--- src/rtl/pkg_display.sv ---
// ---------------------------------------------------------------------------
// pkg_display
// Shared definitions for the 7-segment display path (driver and reader).
//   SEG_0..SEG_9, SEG_APAGADO : segment patterns, bit6 = a ... bit0 = g,
//                               active-high
//   COD_APAGADO               : nibble used for a blank digit
//   COD_INVALIDO              : nibble reported for an unrecognised pattern
//   estado_t                  : reader FSM states (collect / deliver)
// ---------------------------------------------------------------------------
package pkg_display;

   localparam logic [6:0] SEG_0       = 7'b1111110;
   localparam logic [6:0] SEG_1       = 7'b0110000;
   localparam logic [6:0] SEG_2       = 7'b1101101;
   localparam logic [6:0] SEG_3       = 7'b1111001;
   localparam logic [6:0] SEG_4       = 7'b0110011;
   localparam logic [6:0] SEG_5       = 7'b1011011;
   localparam logic [6:0] SEG_6       = 7'b1011111;
   localparam logic [6:0] SEG_7       = 7'b1110000;
   localparam logic [6:0] SEG_8       = 7'b1111111;
   localparam logic [6:0] SEG_9       = 7'b1110011;
   localparam logic [6:0] SEG_APAGADO = 7'b0000000;

   localparam logic [3:0] COD_APAGADO  = 4'hF;
   localparam logic [3:0] COD_INVALIDO = 4'hE;

   typedef enum logic {
      COLETA  = 1'b0,
      ENTREGA = 1'b1
   } estado_t;

endpackage

--- src/rtl/decod_padrao_7seg.sv ---
// ---------------------------------------------------------------------------
// decod_padrao_7seg
// Combinational translation of one 7-segment pattern back into a BCD nibble.
//   segmentos : segment pattern, bit6 = a ... bit0 = g
//   valido    : 1 when the pattern is a digit 0-9 or blank
//   nibble    : decoded value (blank -> 4'hF, unrecognised -> 4'hE)
// ---------------------------------------------------------------------------
module decod_padrao_7seg
   import pkg_display::*;
(
   input  logic [6:0] segmentos,
   output logic       valido,
   output logic [3:0] nibble
);

   always_comb begin
      valido = 1'b1;
      nibble = COD_INVALIDO;
      case (segmentos)
         SEG_0:       nibble = 4'd0;
         SEG_1:       nibble = 4'd1;
         SEG_2:       nibble = 4'd2;
         SEG_3:       nibble = 4'd3;
         SEG_4:       nibble = 4'd4;
         SEG_5:       nibble = 4'd5;
         SEG_6:       nibble = 4'd6;
         SEG_7:       nibble = 4'd7;
         SEG_8:       nibble = 4'd8;
         SEG_9:       nibble = 4'd9;
         SEG_APAGADO: nibble = COD_APAGADO;
         default: begin
            valido = 1'b0;
            nibble = COD_INVALIDO;
         end
      endcase
   end

endmodule

--- src/rtl/decodificador_7segmentos.sv ---
// ---------------------------------------------------------------------------
// decodificador_7segmentos
// Reads back a multiplexed 7-segment bus and rebuilds the displayed code.
// Each digit must be seen ESTAVEL_CICLOS times in a row with the same value
// before it is committed; once every digit is committed the whole word is
// offered to the consumer with a valid/ready handshake.
//   clock, reset_n : clock (rising edge) and asynchronous active-low reset
//   amostra        : sample strobe for segmentos_in / digito_sel
//   segmentos_in   : segment pattern, bit6 = a ... bit0 = g
//   digito_sel     : one-hot digit select, bit i = digit i
//   codigo_out     : assembled code, digit i in [4i+3:4i]
//   codigo_valido  : code word valid
//   codigo_pronto  : consumer ready
//   erro_padrao    : one-cycle pulse, unrecognised segment pattern
//   erro_selecao   : one-cycle pulse, digito_sel not one-hot on a sample
// ---------------------------------------------------------------------------
module decodificador_7segmentos
   import pkg_display::*;
#(
   parameter int NUM_DIGITOS    = 4,
   parameter int ESTAVEL_CICLOS = 3
) (
   input  logic                     clock,
   input  logic                     reset_n,
   input  logic                     amostra,
   input  logic [6:0]               segmentos_in,
   input  logic [NUM_DIGITOS-1:0]   digito_sel,
   output logic [4*NUM_DIGITOS-1:0] codigo_out,
   output logic                     codigo_valido,
   input  logic                     codigo_pronto,
   output logic                     erro_padrao,
   output logic                     erro_selecao
);

   localparam int               CNT_W   = $clog2(ESTAVEL_CICLOS + 1);
   localparam logic [CNT_W-1:0] CNT_MAX = CNT_W'(ESTAVEL_CICLOS);
   localparam logic [CNT_W-1:0] CNT_UM  = CNT_W'(1);

   estado_t                  estado;
   logic [NUM_DIGITOS-1:0]   mascara;
   logic [4*NUM_DIGITOS-1:0] buffer;
   logic [CNT_W-1:0]         contador [NUM_DIGITOS];
   logic [3:0]               ultimo   [NUM_DIGITOS];

   logic                     padrao_valido;
   logic [3:0]               padrao_nibble;
   logic                     sel_unico;
   logic [NUM_DIGITOS-1:0]   alvo;

   decod_padrao_7seg u_decod (
      .segmentos (segmentos_in),
      .valido    (padrao_valido),
      .nibble    (padrao_nibble)
   );

   // A select is usable only with exactly one bit set; no priority encoding,
   // so a multi-hot select can never be mistaken for one of its bits.
   // Digits already committed drop out of the target set so they stay frozen.
   assign sel_unico = ($countones(digito_sel) == 1);
   assign alvo      = digito_sel & ~mascara;

   function automatic logic [CNT_W-1:0] incrementa(input logic [CNT_W-1:0] c);
      return (c == CNT_MAX) ? CNT_MAX : c + CNT_UM;
   endfunction

   // Collect/deliver FSM. In COLETA every strobed sample updates the
   // stability counter of its digit; when the mask fills up, the following
   // cycle publishes the buffer. In ENTREGA the word is held until the
   // consumer accepts it, then all per-digit state is cleared for a fresh
   // frame while codigo_out keeps showing the last delivered word.
   always_ff @(posedge clock or negedge reset_n) begin
      if (!reset_n) begin
         estado        <= COLETA;
         mascara       <= '0;
         buffer        <= '0;
         codigo_out    <= '0;
         codigo_valido <= 1'b0;
         erro_padrao   <= 1'b0;
         erro_selecao  <= 1'b0;
         for (int i = 0; i < NUM_DIGITOS; i++) begin
            contador[i] <= '0;
            ultimo[i]   <= COD_APAGADO;
         end
      end else begin
         erro_padrao  <= 1'b0;
         erro_selecao <= 1'b0;
         case (estado)
            COLETA: begin
               if (&mascara) begin
                  codigo_out    <= buffer;
                  codigo_valido <= 1'b1;
                  estado        <= ENTREGA;
               end else if (amostra) begin
                  if (!sel_unico) begin
                     erro_selecao <= 1'b1;
                  end else if (|alvo) begin
                     if (!padrao_valido) begin
                        erro_padrao <= 1'b1;
                     end
                     for (int i = 0; i < NUM_DIGITOS; i++) begin
                        if (alvo[i]) begin
                           if (!padrao_valido) begin
                              contador[i] <= '0;
                           end else if (padrao_nibble == ultimo[i]) begin
                              contador[i] <= incrementa(contador[i]);
                              if (incrementa(contador[i]) == CNT_MAX) begin
                                 buffer[4*i +: 4] <= padrao_nibble;
                                 mascara[i]       <= 1'b1;
                              end
                           end else begin
                              // A new value restarts the run; with a
                              // threshold of one this first sample commits.
                              ultimo[i]   <= padrao_nibble;
                              contador[i] <= CNT_UM;
                              if (CNT_UM == CNT_MAX) begin
                                 buffer[4*i +: 4] <= padrao_nibble;
                                 mascara[i]       <= 1'b1;
                              end
                           end
                        end
                     end
                  end
               end
            end
            ENTREGA: begin
               if (codigo_pronto) begin
                  codigo_valido <= 1'b0;
                  mascara       <= '0;
                  estado        <= COLETA;
                  for (int i = 0; i < NUM_DIGITOS; i++) begin
                     contador[i] <= '0;
                     ultimo[i]   <= COD_APAGADO;
                  end
               end
            end
            default: estado <= COLETA;
         endcase
      end
   end

endmodule

--- config.mk ---
export PLATFORM = asap7
export DESIGN_NAME = decodificador_7segmentos
export DESIGN_NICKNAME = d
export VERILOG_FILES = /design/src/rtl/pkg_display.sv /design/src/rtl/decod_padrao_7seg.sv /design/src/rtl/decodificador_7segmentos.sv
export SDC_FILE = /design/constraint.sdc
export NUM_CORES = 1
export LEC_CHECK = 0
export BUFFER_PORTS_ARGS = -buffer_cell BUFx2_ASAP7_75t_R
export CAP_MARGIN = 10
export CORE_ASPECT_RATIO = 1.2
export CORE_MARGIN = 1
export CORE_UTILIZATION = 30
export CORNER = BC
export DETAILED_ROUTE_END_ITERATION = 12
export PLACE_DENSITY = 0.45
export SETUP_SLACK_MARGIN = 10.0
export SLEW_MARGIN = 20
export SYNTH_ARGS = -nofsm -noshare
export SYNTH_HDL_FRONTEND = slang
export SYNTH_SLANG_ARGS = --single-unit
--- constraint.sdc ---
# times in ps, capacitances in fF
create_clock -name clock -period 610 [get_ports clock]
set_input_delay 122 -clock clock [delete_from_list [all_inputs] [get_ports clock]]
set_output_delay 122 -clock clock [all_outputs]
set_load 1 [all_outputs]
==> impl_metrics.tcl <==
set metrics [dict create \
    postCtsSetupRepairBufs 0 \
    synth_top_area_frac 0.432 \
    ys_async_sr_fraction 1.00 \
    yosysTopAreaCell "DFFASRHQNx1" \
    power.density_nw_per_um2 6210 \
    final_cells 599 \
    seq_area_frac_synth 0.432 \
    cts.sinks 64 \
    ir_worst_vdd_mv 1.02 \
    finalWeightedCongestion 0.553 \
    die_area_sq_um 246 \
    required_ps 642 \
    worst-path-max-fanout 11 \
    cts_tree "built" \
    slew_violations 0 \
    num_rows 55 \
    grt_max_degree 34 \
    grt_pass1_vias 3514 \
    drt_wl_total_um 1160 \
    die_w_um 14.5 \
    drt_iter0_drc 134 \
    rr_startpoint "estado$_DFF_PN0_" \
    avgSynthCellArea_sq_um 0.142 \
    arrival_ps 374 \
    grt_pass1_wl_um 1840 \
    drive_gt1_frac 0.286 \
    synthTopCellsByArea "DFFASRHQNx1 (43%), OA21x2 (8.9%), NAND2x1 (7.8%)" \
    vias 3849 \
    finish.net_count 500 \
    start_util 0.305 \
    min_period_ps 342 \
    period_share 0.560 \
    synthCells 395 \
    p_leak_nw 35.8 \
    setup_viol 0 \
    rsz0062_at_grt "false" \
    fmaxAchievable_mhz 2930 \
    postCtsResizedCells 0 \
    n_antenna_cell 0 \
    netlist_area_sq_um 56.2 \
    synthFlopType "DFFASRHQNx1" \
    overflow 0 \
    ant_nets 0 \
    io_pins 34 \
    startpoint "segmentos_in[4]" \
    worstSkewPairLatency_ps 47 \
    grtUsageTotal 0.0599 \
    hpwl_um 874 \
    synth.distinct_cells 40 \
    cts_hold_buf 0 \
    fin_skew_ps 3.04 \
    regToRegSetupSlack_ps 287 \
    p_total_uw 401 \
    htreeDepth 3 \
    drc_errors 0 \
    cap_violations 0 \
    hp-class "flop to flop" \
    slew_headroom 0.370 \
    core_area_sq_um 184 \
    post-route-util 0.350 \
    cp-endpoint "buffer[0]$_DFFE_PN0P_" \
    syn_to_final_growth_pct 15.0 \
    finalHoldViolCount 0 \
    fillers 935 \
    tightest_slew_ps 202 \
    drt_pass1_iterations 4 \
    finalSetupTns_ps 0 \
    reg2regPathDepth 8 \
    place_inst 584 \
    r2r_end "ultimo[9]$_DFFE_PN1P_" \
    endpoint_kind "flop" \
    wl_per_cell_um 1.94 \
    root_buffer "BUFx4" \
    die_h_um 17.0 \
    clock_path_buffers 2 \
    avgViaCountPerCell 6.43 \
    worstSetupStartpointType "input port" \
    critPathKind "input port to flop" \
    port-buffer-count 33 \
    path_clk_slew_ps 15 \
    synth_seq_cells 64 \
    status "finished, final reports clean" \
    yosys_warnings 1 \
    cts_buffers 9 \
]
## worst max-delay path: stages
cell     delay (ps)
BUFx2            18
XOR2x1           21
AND5x2           29
OR3x1            38
OR3x2            40
XNOR2x1          21
NAND3x1          36
NOR2x1           32
AOI21x1          13
## Yosys cell counts, types with 5 or more instances
| master | n |
|---|---|
| AND2x2 | 8 |
| AND3x1 | 15 |
| AND4x1 | 10 |
| AND5x1 | 5 |
| AO21x1 | 13 |
| AO22x1 | 7 |
| AO32x1 | 6 |
| AOI21x1 | 13 |
| AOI22x1 | 9 |
| BUFx2 | 10 |
| BUFx6f | 5 |
| DFFASRHQNx1 | 64 |
| INVx1 | 51 |
| NAND2x1 | 50 |
| NOR2x1 | 19 |
| OA21x2 | 49 |
| OR2x2 | 8 |
| OR3x1 | 10 |
| XNOR2x2 | 8 |
## metal layers
| metal | part of all wire | global-route usage | wire length, um |
|---|---|---|---|
| M7 | 0 | 0 | 0 |
| M4 | 0.052 | 0.0162 | 61 |
| M5 | 0.025 | 0.0177 | 29 |
| M6 | 0 | 0 | 0 |
| M2 | 0.40 | 0.134 | 469 |
| M3 | 0.52 | 0.124 | 603 |
## per-stage QoR
step           hold slack [ps]  setup WS (ps)  cell area, sq um
3_5_place_dp              38.0            221              62.9
6_report                  37.9            268              64.6
4_1_cts                   38.2            270              64.6
3_3_place_gp              37.7            225              62.9
2_1_floorplan             36.9            262              58.9
5_1_grt                   38.6            262              64.6
## state kept, by name, indices dropped and copies added (netlist names)
signal         count
erro_selecao       1
codigo_out        16
ultimo            16
mascara            4
codigo_valido      1
buffer            16
erro_padrao        1
estado             1
contador           8
## area by class of cell
type | count | area (sq um) | share of cell area
multi-input cells | 261 | 27.9 | 0.432
flip-flops and latches | 64 | 24.3 | 0.376
well taps | 110 | 3.21 | 0.0497
tie cells | 64 | 2.80 | 0.0433
repair buffers | 34 | 2.49 | 0.0386
inverters | 51 | 2.23 | 0.0345
clock buffers | 13 | 1.53 | 0.0237
clock inverters | 2 | 0.146 | 0.00226
## kinds of logic (layout without fill, tap and decap cells)
group	Yosys count	count (layout)	share of synthesized area
simple gates	144	144	0.247
compound gates	107	107	0.221
buf+inv	69	100	0.0703
flops	64	64	0.432
xor+xnor	10	10	0.0291
other cells	1	64	0.000778
## where the power goes
part	internal (mW)	switching, mW	leakage, nW	total, mW
clock	0.0629	0.0576	1.33	0.120
combinational	0.0477	0.0500	26.7	0.0977
sequential	0.159	0.0244	7.80	0.183
## layout by cell type (no fill, tap or decap), drive strengths merged, types with 6 or more instances in the layout
cell type / n
BUF: 47
AOI21: 13
OR2: 10
AND3: 16
AO22: 7
TIEHI: 64
XNOR2: 9
AND2: 8
AO32: 6
DFFASRHQN: 64
AO21: 13
AND5: 6
NAND2: 50
OA21: 49
AOI22: 9
OR3: 13
INV: 53
AND4: 12
NOR2: 20
## worst min-delay path by stage
| stage | start | end | slack [ps] | depth (start not counted) |
|---|---|---|---|---|
| 2_1_floorplan | contador[2]$_DFFE_PN0P_ | contador[2]$_DFFE_PN0P_ | 37 | 1 |
| 3_3_place_gp | contador[2]$_DFFE_PN0P_ | contador[2]$_DFFE_PN0P_ | 38 | 1 |
| 3_5_place_dp | contador[2]$_DFFE_PN0P_ | contador[2]$_DFFE_PN0P_ | 38 | 1 |
| 4_1_cts | contador[2]$_DFFE_PN0P_ | contador[2]$_DFFE_PN0P_ | 38 | 1 |
| 5_1_grt | contador[2]$_DFFE_PN0P_ | contador[2]$_DFFE_PN0P_ | 39 | 1 |
| 6_report | contador[2]$_DFFE_PN0P_ | contador[2]$_DFFE_PN0P_ | 38 | 1 |
Power figures use the tool's default switching activity.
